`src/rtl/instr_fetch.sv`:
```
// Instruction fetch unit: one outstanding memory read, redirect handling, sticky error HALT.
// Optional build macro INSTR_FETCH_ILLEGAL_CHECK_EN rejects words whose bits [1:0] != 2'b11.
module instr_fetch #(
    parameter logic [31:0] RESET_PC = 32'h0000_0000
) (
    input  logic        clk,
    input  logic        rst,
    output logic        mem_req,
    output logic [31:0] mem_addr,
    input  logic        mem_gnt,
    input  logic        mem_rvalid,
    input  logic [31:0] mem_rdata,
    input  logic        stall,
    input  logic        redirect_valid,
    input  logic [31:0] redirect_pc,
    output logic        dec_ce,
    output logic [31:0] dec_instr,
    output logic [31:0] dec_pc,
    output logic        fetch_err
);

    localparam logic [31:0] NOP_INSTR = 32'h0000_0013;

    typedef enum logic [2:0] {
        FETCH = 3'd0,
        WAIT  = 3'd1,
        ISSUE = 3'd2,
        DRAIN = 3'd3,
        HALT  = 3'd4
    } state_e;

    state_e      state_q, state_d;
    logic [31:0] pc_q, pc_d;
    logic [31:0] instr_q, instr_d;
    logic [31:0] dpc_q, dpc_d;
    logic        err_q, err_d;

    function automatic logic is_aligned(input logic [31:0] addr);
        return (addr[1:0] == 2'b00);
    endfunction

    function automatic logic is_legal(input logic [31:0] word);
`ifdef INSTR_FETCH_ILLEGAL_CHECK_EN
        return (word[1:0] == 2'b11);
`else
        return 1'b1;
`endif
    endfunction

    // Next-state logic: redirect outranks every other event outside HALT.
    always_comb begin
        state_d = state_q;
        pc_d    = pc_q;
        instr_d = instr_q;
        dpc_d   = dpc_q;
        err_d   = err_q;
        if (state_q != HALT && redirect_valid) begin
            if (!is_aligned(redirect_pc)) begin
                err_d   = 1'b1;
                state_d = HALT;
            end else begin
                pc_d = redirect_pc;
                // An in-flight read must still be absorbed before fetching again.
                if (state_q == WAIT || state_q == DRAIN) begin
                    state_d = mem_rvalid ? FETCH : DRAIN;
                end else begin
                    state_d = FETCH;
                end
            end
        end else begin
            case (state_q)
                FETCH: begin
                    if (mem_gnt) begin
                        state_d = WAIT;
                    end else begin
                        state_d = FETCH;
                    end
                end
                WAIT: begin
                    if (!mem_rvalid) begin
                        state_d = WAIT;
                    end else if (is_legal(mem_rdata)) begin
                        instr_d = mem_rdata;
                        dpc_d   = pc_q;
                        state_d = ISSUE;
                    end else begin
                        err_d   = 1'b1;
                        state_d = HALT;
                    end
                end
                ISSUE: begin
                    if (!stall) begin
                        pc_d    = pc_q + 32'd4;
                        state_d = FETCH;
                    end else begin
                        state_d = ISSUE;
                    end
                end
                DRAIN: begin
                    if (mem_rvalid) begin
                        state_d = FETCH;
                    end else begin
                        state_d = DRAIN;
                    end
                end
                HALT: begin
                    state_d = HALT;
                end
                default: begin
                    err_d   = 1'b1;
                    state_d = HALT;
                end
            endcase
        end
    end

    // State and datapath registers.
    always_ff @(posedge clk or posedge rst) begin
        if (rst) begin
            state_q <= FETCH;
            pc_q    <= RESET_PC;
            instr_q <= NOP_INSTR;
            dpc_q   <= RESET_PC;
            err_q   <= 1'b0;
        end else begin
            state_q <= state_d;
            pc_q    <= pc_d;
            instr_q <= instr_d;
            dpc_q   <= dpc_d;
            err_q   <= err_d;
        end
    end

    // A same-cycle redirect must suppress both the request and the issue strobe.
    assign mem_req   = !rst && (state_q == FETCH) && !redirect_valid;
    assign mem_addr  = pc_q;
    assign dec_ce    = (state_q == ISSUE) && !stall && !redirect_valid;
    assign dec_instr = instr_q;
    assign dec_pc    = dpc_q;
    assign fetch_err = err_q;

endmodule
```
`config.mk`:
```
export PLATFORM = ihp-sg13g2
export DESIGN_NAME = instr_fetch
export DESIGN_NICKNAME = d
export VERILOG_FILES = /design/src/rtl/instr_fetch.sv
export SDC_FILE = /design/constraint.sdc
export NUM_CORES = 1
export LEC_CHECK = 0
export BUFFER_PORTS_ARGS = -buffer_cell sg13g2_buf_2
export CAP_MARGIN = 25
export CORE_MARGIN = 20
export CORE_UTILIZATION = 56
export DETAILED_ROUTE_END_ITERATION = 12
export GPL_TIMING_DRIVEN = 0
export PLACE_DENSITY = 0.95
export SLEW_MARGIN = 30
export SYNTH_ARGS = -nofsm -noshare
export SYNTH_HDL_FRONTEND = slang
export SYNTH_SLANG_ARGS = --single-unit
```
`constraint.sdc`:
```
create_clock -name clk -period 9.2 [get_ports clk]
set_input_delay 2.3 -clock clk [delete_from_list [all_inputs] [get_ports clk]]
set_output_delay 2.3 -clock clk [all_outputs]
set_load 0.01 [all_outputs]
```
==> reports/summary.txt, run 1 <==
Total Routed Length: 23,600 µm
Synth Flop Type: dfrbpq_1
Final instance area: 0.0108 mm²
Post-synth cell types: 31
TritonCTS Sinks: 100
WL Metal4: 2010 µm
Min cycle time layout: 5.38 ns
GRT Total Usage: 0.116
Num rows: 31
Critical path buffers and inverters: 5
CP endpoint: mem_req
Taps Inserted: 0
Synth Net Count: 522
Drt initial violations: 445
# fillers: 582
Worst Path Required: 6.90 ns
Core area: 0.0145 mm²
Largest net degree at the start of global routing: 17
Share of the synthesized area in the top cell type: 0.573
Cell leakage power: 310 nW
Routed wl Metal3: 9570 µm
P_sw: 0.133 mW
RSZ-0062 raised after global routing: false
Antenna violations before repair: 0
Sw frac: 0.153
Via density: 6.71
Hold-fix buffers, CTS: 0
Pre-CTS WS: 3.82 ns
Metal2 Wirelength: 11,800 µm
Internal Dissipation: 0.736 mW
Max Freq: 0.186 GHz
CTS resizes: 0
Tot Pwr: 0.869 mW
Reg2reg start: state_q[2]
Clock Latency Late Sink: 0.34 ns
Critical path's top delay family: buffers and inverters
Startpoint type of the worst setup path: primary input
Vias after detailed routing: 4,627
First-pass GRT wire length: 34,100 µm
DRC viols: 0
Worst path cell trace: buf_2 > inv_1 > buf_1 > buf_1 > and2_1 > buf_2
CP startpoint: rst
Die area: 0.0267 mm²
Synth Register Bits: 100
Vias in the first global route: 4,500
Outcome: finished, violations left
Maximum VDD drop: 0.00186 V
Initial core utilization: 0.591
Setup bufs post-CTS: 0
GRT overflow: 0
Worst r2r dst: mem_addr[8]
Kind of critical path: in2out
Rel. slew slack: 0.832
Final Setup Violations: 0
Max Clock Skew: 0.00276 ns
Top-level port count: 169
Clock network fraction of design power: 0.285
Post-Synthesis Cells: 452
Slew Viols, Final: 0
Yosys warnings: 1
Cell taking the most area after synthesis: dfrbpq_1
Register area share after synthesis: 0.573
Synth-to-layout area growth: 26.7%
NumNets Final: 750
Number of max-fanout violations in the final report: 1
Initial DRT Pass Iterations: 5
DP HPWL: 18,800 µm
Antenna cells: 0
Die X: 164 µm
Top Metal Used: Metal5
Fin. Hold Viols: 0
Placer's final routability congestion estimate: 0.535
Final WS setup: 3.82 ns
Synthesized cell area: 0.00854 mm²
CP max stage delay: 0.26 ns
CTS Buffer Depth: 2
Routed Antenna Nets: 0
Register share of total power: 0.678
Reg2Reg Depth: 10
Failing checks: max-fanout violations
WP data arrival: 3.08 ns
Tightest Hold Check Type: reg2reg
CTS buffer count: 17
Mean Syn Cell Area: 18.9 µm²
Die height: 164 µm
WP depth: 6
Htree depth: 4
Port bufs: 167
Slew @ Worst Pin: 0.422 ns
Pwr/cell area: 80.3 mW/mm²
Post-DP Area: 0.0104 mm²
Worst-path clk slew: 0.04 ns
TritonCTS clock tree: done
Slowest CP cell: buf_1
Setup TNS Final: 0 ns
Drt wl/cell: 34.2 µm
Max FO, Critical Path: 8
Fin crit share: 0.584
Comb power frac: 0.037
Maxcap violations: 0
Fin util: 0.749
R2r setup slk: 7.44 ns
Top post-synthesis cells by area: dfrbpq_1 57%, mux2_1 9.6%, o21ai_1 5.6%
Layout cell share with drive strength beyond 1: 0.299
Root Buffer: buf_4
CP Capture Type: output pin
[cells in the final DEF, fill, tap and decap left out, drive strengths merged]
cell,synthesis,final
o21ai,53,53
dfrbpq,100,100
nand4,13,13
nor4,7,7
nor2b,4,4
nor3,13,13
buf,33,259
nand3,22,22
a21oi,18,18
and2,7,7
or4,1,1
mux2,45,45
nand2b,6,6
a221oi,6,6
inv,25,37
and3,7,7
nand3b,2,2
nand2,37,37
a21o,10,10
and4,3,3
or2,3,3
nor2,22,22
a22oi,15,15
[power groups by stage]
stage	logic [mW]	clock network [mW]	registers, mW
final	0.0324	0.247	0.589
after CTS	0.0325	0.247	0.589
after global routing	0.0351	0.264	0.589
after floorplan	0.0110	0	0.598
after detailed placement	0.0321	0	0.595
after global placement	0.0292	0	0.598
[stage by stage]
step,hold WS (ns),std cells
2_1_floorplan,0.263,452
3_3_place_gp,0.272,619
3_5_place_dp,0.278,661
4_1_cts,0.288,690
5_1_grt,0.303,690
6_report,0.284,690
[cells in the mapped netlist, types with 3 or more instances]
master,count
a21o_1,10
a21oi_1,17
a221oi_1,6
a22oi_1,15
and2_1,7
and3_1,7
and4_1,3
buf_1,18
buf_2,11
dfrbpq_1,100
inv_1,24
mux2_1,45
nand2_1,36
nand2b_1,6
nand3_1,22
nand4_1,13
nor2_1,21
nor2b_1,4
nor3_1,13
nor4_1,4
nor4_2,3
o21ai_1,53
or2_1,3
[final cells by class]
cell class | instances | area, µm² | share of cell area
repair buffers | 209 | 1820 | 0.168
clock buffers | 17 | 392 | 0.0362
clock inverters | 12 | 65.3 | 0.00604
flip-flops and latches | 100 | 4900 | 0.453
inverters | 25 | 138 | 0.0127
plain buffers | 33 | 307 | 0.0283
multi-input cells | 294 | 3200 | 0.296
[registers in the layout, indices dropped and copies added (netlist names)]
| signal | cells |
|---|---|
| dec_instr | 32 |
| mem_addr | 32 |
| state_q | 3 |
| dec_pc | 32 |
| fetch_err | 1 |
[per-layer routing]
layer | vias up | global-route usage
Metal5 | - | 0.00280
Metal4 | 21 | 0.0128
Metal3 | 307 | 0.168
Metal2 | 2155 | 0.298
Metal1 | 2144 | -
[worst min-delay path by stage]
stage                 startpoint      endpoint  slack, ns  cells after the start
global route          dec_pc[13]    dec_pc[13]       0.30                      2
detailed placement     fetch_err     fetch_err       0.28                      1
global placement      dec_pc[17]    dec_pc[17]       0.27                      2
finish                 fetch_err     fetch_err       0.28                      1
CTS                    fetch_err     fetch_err       0.29                      1
floorplan           dec_instr[0]  dec_instr[0]       0.26                      2
[cells by family (layout without fill, tap and decap cells)]
logic type / Yosys count / in the layout / share of synthesized area
compound gates: 102 / 102 / 0.120
buf+inv: 58 / 296 / 0.0520
flops: 100 / 100 / 0.573
mux: 45 / 45 / 0.0956
simple gates: 147 / 147 / 0.159
[worst reg2reg max path, stage delays in order, from the launching register on]
cell      delay (ns)
dfrbpq_1        0.17
buf_2           0.10
nor3_1          0.18
nand2_2         0.17
o21ai_1         0.08
buf_2           0.13
buf_1           0.21
buf_2           0.17
buf_1           0.21
o21ai_1         0.10
a22oi_1         0.10
Power figures use the tool's default switching activity.
==> inputs of run 2 (changes only) <==
- ABC_AREA: default -> 1
- CORE_UTILIZATION: 56 -> 51
- PLACE_DENSITY: 0.95 -> 0.9
- clock period: 9.2 -> 5.17 ns (I/O delays scaled with it)
==> run 2 against run 1 <==
  * The run still ends with max-fanout violations unresolved
  * Non-clock buffer count fell by 14
  * Clock skew grew 0.0021 ns
  * Combinational power grew to 2.7 times the previous value
  * Critical path depth fell by 2
  * Register-to-register slack got worse by 4.9 ns
  * Global-route usage down 1.5 points
  * Total power grew 83%
  * Final area is 3.6% lower
  * Sequential cell count unchanged
  * Worst hold slack improved by 0.0041 ns
  * Critical path type unchanged
  * Largest cell class unchanged
==> reports/summary.txt, run 2 <==
Fraction of the mapped netlist area in compound gates: 0.136 (+0.0157)
Synth Net Count: 521 (-0.19%)
Max Freq: 0.334 GHz
TritonCTS Sinks: 100 (unchanged)
Placer's final routability congestion estimate: 0.620 (+16%)
Drt initial violations: 254 (-43%)
Share of the synthesized area in the top cell type: 0.600 (+0.0262)
Yosys warnings: 1 (unchanged)
CTS resizes: 0 (unchanged)
Vias after detailed routing: 4,016 (-13%)
Rel. slew slack: 0.861 (+0.0289)
Root Buffer: buf_4
Tightest Hold Check Type: reg2reg
Fin. Hold Viols: 0 (unchanged)
Most frequent cells in the layout: 168 x buf_2, 100 x dfrbpq_1, 70 x inv_1
Setup bufs post-CTS: 0 (unchanged)
Setup TNS Final: 0 ns (unchanged)
Die area: 0.0277 mm² (+3.8%)
Htree depth: 4 (unchanged)
Post-synth cell types: 23 (-26%)
Top-level port count: 169 (unchanged)
Slowest CP cell: buf_2
First-pass GRT wire length: 31,300 µm (-8.4%)
Number of max-fanout violations in the final report: 1 (unchanged)
Most common cell in the synthesized netlist: dfrbpq_1
CP Capture Type: output pin
Antenna cells: 0 (unchanged)
Taps Inserted: 0 (unchanged)
Top post-synthesis cells by area: dfrbpq_1 60%, o21ai_1 7.7%, mux2_1 6.9%
Drt wl/cell: 30.6 µm (-10%)
Mean Syn Cell Area: 18.1 µm² (-4.2%)
Most common cell on crit path: buf_2
RSZ-0062 raised after global routing: false
Synthesized cell area: 0.00817 mm² (-4.4%)
Area of the multi-input gates: 0.00276 mm² (-14%)
Synth-to-layout area growth: 27.7%
Min cycle time layout: 2.99 ns
WP data arrival: 1.70 ns (-1.38 ns)
Register area share after synthesis: 0.600 (+0.0262)
TritonCTS clock tree: done
Largest net degree at the start of global routing: 17 (unchanged)
Via density: 5.85 (-13%)
Slew @ Worst Pin: 0.349 ns (-0.0724 ns)
CP max stage delay: 0.12 ns (-0.14 ns)
Post-Synthesis Cells: 451 (-0.22%)
Worst path cell trace: buf_2 > nand2b_1 > nor3_1 > buf_2
NumNets Final: 747 (-0.40%)
Antenna violations before repair: 0 (unchanged)
Total Routed Length: 21,000 µm (-11%)
Initial core utilization: 0.535 (-0.0560)
Cell leakage power: 376 nW (+21%)
Worst Path Required: 3.88 ns (-3.02 ns)
Cell taking the most area after synthesis: dfrbpq_1
Kind of critical path: in2out
Leading cell type in the layout, fill and taps excluded: buf_2
Failing checks: max-fanout violations
Startpoint type of the worst setup path: primary input
Routed Antenna Nets: 0 (unchanged)
Clock Latency Late Sink: 0.34 ns (about the same)
Die X: 167 µm (+1.9%)
Vias in the first global route: 4,190 (-6.9%)
Fin crit share: 0.579
Simple-gate area share of the yosys netlist: 0.117 (-0.0420)
CTS Buffer Depth: 2 (unchanged)
Die height: 167 µm (+1.9%)
Post-synth top cells: 100 x dfrbpq_1, 69 x o21ai_1, 64 x nand2_1
XOR/XNOR Fraction of Synth Area: 0.0160 (+0.0160)
Synth Register Bits: 100 (unchanged)
Core area: 0.0153 mm² (+5.6%)
Largest family of logic cells by synthesized area: compound AO/OA/AOI/OAI gates
Synth Flop Type: dfrbpq_1
Mux cell area share after synthesis: 0.0688 (-0.0267)
Port bufs: 168 (+0.60%)
DRC viols: 0 (unchanged)
Maximum VDD drop: 0.00380 V (+100%)
Final Setup Violations: 0 (unchanged)
Initial DRT Pass Iterations: 4 (-1)
Critical path buffers and inverters: 2 (-3)
Max FO, Critical Path: 4 (-4)
Num rows: 32 (+3.2%)
GRT Total Usage: 0.101 (-0.0152)
Outcome: finished, violations left
Worst-path clk slew: 0.04 ns (about the same)
Fin util: 0.683 (-0.0652)
DP HPWL: 17,000 µm (-9.2%)
Critical path's top delay family: simple AND/OR/NAND/NOR gates
Slew Viols, Final: 0 (unchanged)
CTS buffer count: 17 (unchanged)
Maxcap violations: 0 (unchanged)
Pwr/cell area: 152 mW/mm² (+89%)
Area taken by flip-flops and latches: 0.00490 mm² (unchanged)
Max Clock Skew: 0.00482 ns (+0.00207 ns)
GRT overflow: 0 (unchanged)
Layout cell share with drive strength beyond 1: 0.285 (-0.0133)
# fillers: 702 (+21%)
Hold-fix buffers, CTS: 0 (unchanged)
-- run 2: cells by family after synthesis --
logic type,after synthesis
AOI/OAI and AO/OA,116
and+or+nand+nor,115
DFF,100
buffers and inverters,80
muxes,31
xor gates and xnor gates,9
-- run 2: power by group --
part	switching [mW]	internal, mW
Sequential	0.0130	1.05
Clock	0.194	0.241
Combinational	0.0491	0.0386
-- run 2: path summary, 6_finish.rpt --
path / start / to / slack [ns] / cells past startpoint
max in group asynchronous: rst / dec_pc[1] / 3.26 / 5
worst max-delay path: redirect_valid / mem_req / 2.18 / 4
worst max register to register: mem_addr[3] / mem_addr[31] / 2.50 / 15
worst min-delay path: fetch_err / fetch_err / 0.29 / 1
min in group asynchronous: rst / mem_addr[3] / 1.37 / 3
worst min register to register: fetch_err / fetch_err / 0.29 / 1
-- run 2: cell type report --
| class | count | share of cell area |
|---|---|---|
| repair buffers | 207 | 0.173 |
| plain buffers | 21 | 0.0183 |
| inverters | 59 | 0.0310 |
| multi-input cells | 271 | 0.264 |
| flip-flops and latches | 100 | 0.469 |
| clock buffers | 17 | 0.0376 |
| clock inverters | 12 | 0.00626 |
-- run 2: stage by stage --
stage | power [mW] | setup slack, ns | cells | cell area [µm²] | hold slack (ns)
finish | 1.59 | 2.18 | 687 | 10400 | 0.289
CTS | 1.60 | 2.18 | 687 | 10400 | 0.292
global placement | 1.16 | 1.35 | 619 | 9690 | 0.273
global route | 1.63 | 2.13 | 687 | 10400 | 0.310
detailed placement | 1.16 | 2.06 | 658 | 9980 | 0.282
floorplan | 1.11 | 1.95 | 451 | 8170 | 0.268
-- run 2: layer usage --
| metal | vias up | GRT usage | wire [µm] |
|---|---|---|---|
| Metal3 | 102 | 0.157 | 9430 |
| Metal2 | 1867 | 0.257 | 10900 |
| Metal4 | 0 | 0.00275 | 666 |
| Metal1 | 2047 | - | - |
| Metal5 | - | 0 | 0 |
==> inputs of run 3 (changes only) <==
- CORE_UTILIZATION: 51 -> 46
- PLACE_DENSITY: 0.9 -> 0.86
- clock period: 5.17 -> 2.7 ns (I/O delays scaled with it)
==> run 3 against run 2 <==
  * The flow still finishes with violations (max-fanout violations)
  * Sequential power grew 92%
  * Sequential share of layout area decreased by 0.28 points
  * Register-to-register slack got worse by 2.3 ns
  * Final cell count increased by 1.0%
  * Setup slack worse by 1.9 ns
  * Routed wire length rose by 0.58%
  * Worst hold slack worse by 0.0046 ns
  * Utilization shrank 6.9 points
  * Largest cell class unchanged
==> reports/summary.txt, run 3 (same netlist as run 2, synthesis figures left out) <==
Worst Path Required: 2.92 ns (-0.96 ns)
Reg2reg start: mem_addr[5]
Maximum VDD drop: 0.00242 V (-36%)
GRT Total Usage: 0.0948 (-0.00637)
Core area: 0.0171 mm² (+12%)
Hold Path End: fetch_err
CP max stage delay: 0.21 ns (+0.09 ns)
Number of max-fanout violations in the final report: 1 (unchanged)
Die height: 173 µm (+4.0%)
Tot Pwr: 3.05 mW (+92%)
Die X: 173 µm (+4.0%)
Final Setup Violations: 0 (unchanged)
CP Capture Type: flop
Clock Latency Late Sink: 0.34 ns (about the same)
First-pass GRT wire length: 31,800 µm (+1.7%)
Most common cell on crit path: nor3_2
CTS buffer count: 17 (unchanged)
Antenna cells: 0 (unchanged)
Initial core utilization: 0.478 (-0.0569)
CP startpoint: mem_addr[5]
Initial DRT Pass Iterations: 4 (unchanged)
Cell leakage power: 476 nW (+27%)
CTS resizes: 0 (unchanged)
Clock network fraction of design power: 0.276 (+0.002)
Worst path cell trace: inv_1 > nor3_2 > nand4_1 > nor3_2 > nand4_1 > buf_4 > nor3_2 > nand4_1 > buf_2 > nor3_2 > nand4_1 > buf_2 > nor3_2 > nand3_1 > nand2_1 > nand3_1 > nand2_1 > nand2_1
Worst-path clk slew: 0.04 ns (about the same)
Vias after detailed routing: 4,101 (+2.1%)
RSZ-0062 raised after global routing: false
Hold depth: 1 (unchanged)
Largest net degree at the start of global routing: 17 (unchanged)
Setup bufs post-CTS: 0 (unchanged)
Max Clock Skew: 0.00486 ns (+0.0000374 ns)
Max Freq: 0.407 GHz
Leading cell type in the layout, fill and taps excluded: buf_2
DRC viols: 0 (unchanged)
Worst r2r dst: mem_addr[31]
Internal Dissipation: 2.55 mW (+91%)
Slowest CP cell: nand4_1
Kind of critical path: reg2reg
GR Layer Usage Metal3: 0.150 (-0.00650)
Placer's final routability congestion estimate: 0.603 (-2.9%)
Min-delay src: fetch_err
Outcome: finished, violations left
R2r setup slk: 0.24 ns (-2.26 ns)
TritonCTS clock tree: done
Reg2Reg Depth: 18 (+3)
Port bufs: 168 (unchanged)
TritonCTS Sinks: 100 (unchanged)
WP data arrival: 2.68 ns (+0.98 ns)
NumNets Final: 754 (+0.94%)
Root Buffer: buf_4
Hold-fix buffers, CTS: 0 (unchanged)
Comb power frac: 0.056 (about the same)
Min cycle time layout: 2.46 ns
Routing usage on Metal2: 0.240 (-0.0177)
Tightest Hold Check Type: reg2reg
Htree depth: 4 (unchanged)
Routed Antenna Nets: 0 (unchanged)
Taps Inserted: 0 (unchanged)
Total Routed Length: 21,200 µm (+0.58%)
Final WS setup: 0.244 ns (-1.93 ns)
Most frequent cells in the layout: 170 x buf_2, 100 x dfrbpq_1, 70 x inv_1
Finished Layout Cells: 694 (+1.0%)
Via density: 5.91 (+1.1%)
Sw frac: 0.164 (+0.00210)
Pre-CTS WS: 0.0993 ns (-1.96 ns)
Slew @ Worst Pin: 0.343 ns (-0.00601 ns)
Rel. slew slack: 0.863 (+0.00240)
Maxcap violations: 0 (unchanged)
Synth-to-layout area growth: 28.5%
Antenna violations before repair: 0 (unchanged)
Fin util: 0.614 (-0.0691)
Max FO, Critical Path: 6 (+2)
Busiest grt layer: Metal2
Register share of total power: 0.669 (about the same)
Drt initial violations: 253 (-0.39%)
Vias in the first global route: 4,266 (+1.8%)
Fin. Hold Viols: 0 (unchanged)
DP HPWL: 17,300 µm (+1.6%)
Drt wl/cell: 30.5 µm (-0.43%)
Top-level port count: 169 (unchanged)
Die area: 0.0300 mm² (+8.2%)
Critical path's top delay family: simple AND/OR/NAND/NOR gates
GRT overflow: 0 (unchanged)
Slew Viols, Final: 0 (unchanged)
Placed insts: 658 (unchanged)
Num rows: 34 (+6.3%)
Failing checks: max-fanout violations
Fin crit share: 0.910
Layout cell share with drive strength beyond 1: 0.287 (+0.00145)
P_sw: 0.499 mW (+94%)
CTS Buffer Depth: 2 (unchanged)
Critical path buffers and inverters: 4 (+2)
Routing usage on Metal4: 0 (-0.00275)
Pwr/cell area: 290 mW/mm² (+91%)
Startpoint type of the worst setup path: flop
-- run 3: changes by cell type in the layout (fill, tap and decap cells not counted), sizes merged --
cell / previous run / this run
buf: 245 / 252
-- run 3: routing by layer --
| layer | up-vias | wire, µm |
|---|---|---|
| Metal1 | 2070 | - |
| Metal2 | 1923 | 11300 |
| Metal3 | 108 | 9320 |
| Metal4 | 0 | 564 |
| Metal5 | - | 0 |
-- run 3: area by class of cell --
class | instances | area [µm²]
clock buffers | 17 | 392
repair buffers | 214 | 1870
clock inverters | 12 | 65.3
inverters | 59 | 323
fillers | 900 | 6590
flip-flops and latches | 100 | 4900
plain buffers | 21 | 191
multi-input cells | 271 | 2760
-- run 3: worst max-delay path by stage --
stage | endpoint | slack (ns) | cells past startpoint
after CTS | mem_addr[31] | 0.06 | 15
final | mem_addr[31] | 0.24 | 18
after floorplan | dec_instr[0] | 0.1 | 1
after global placement | dec_instr[17] | -0.56 | 2
after detailed placement | mem_addr[29] | 0.1 | 15
after global routing | mem_addr[31] | 0.04 | 18
-- run 3: power groups by stage --
stage | Combinational [mW] | Sequential, mW | Clock [mW]
after floorplan | 0.0663 | 2.07 | 0
after global placement | 0.156 | 2.07 | 0
after detailed placement | 0.169 | 2.06 | 0
after CTS | 0.170 | 2.04 | 0.850
after global routing | 0.186 | 2.04 | 0.907
final | 0.170 | 2.04 | 0.839
-- run 3: stage by stage --
step / hold WS (ns) / TNS (ns) / cell area [µm²]
2_1_floorplan: 0.268 / 0 / 8170
3_3_place_gp: 0.273 / -52.31 / 9690
3_5_place_dp: 0.275 / 0 / 9980
4_1_cts: 0.287 / 0 / 10400
5_1_grt: 0.299 / 0 / 10500
6_report: 0.284 / 0 / 10500
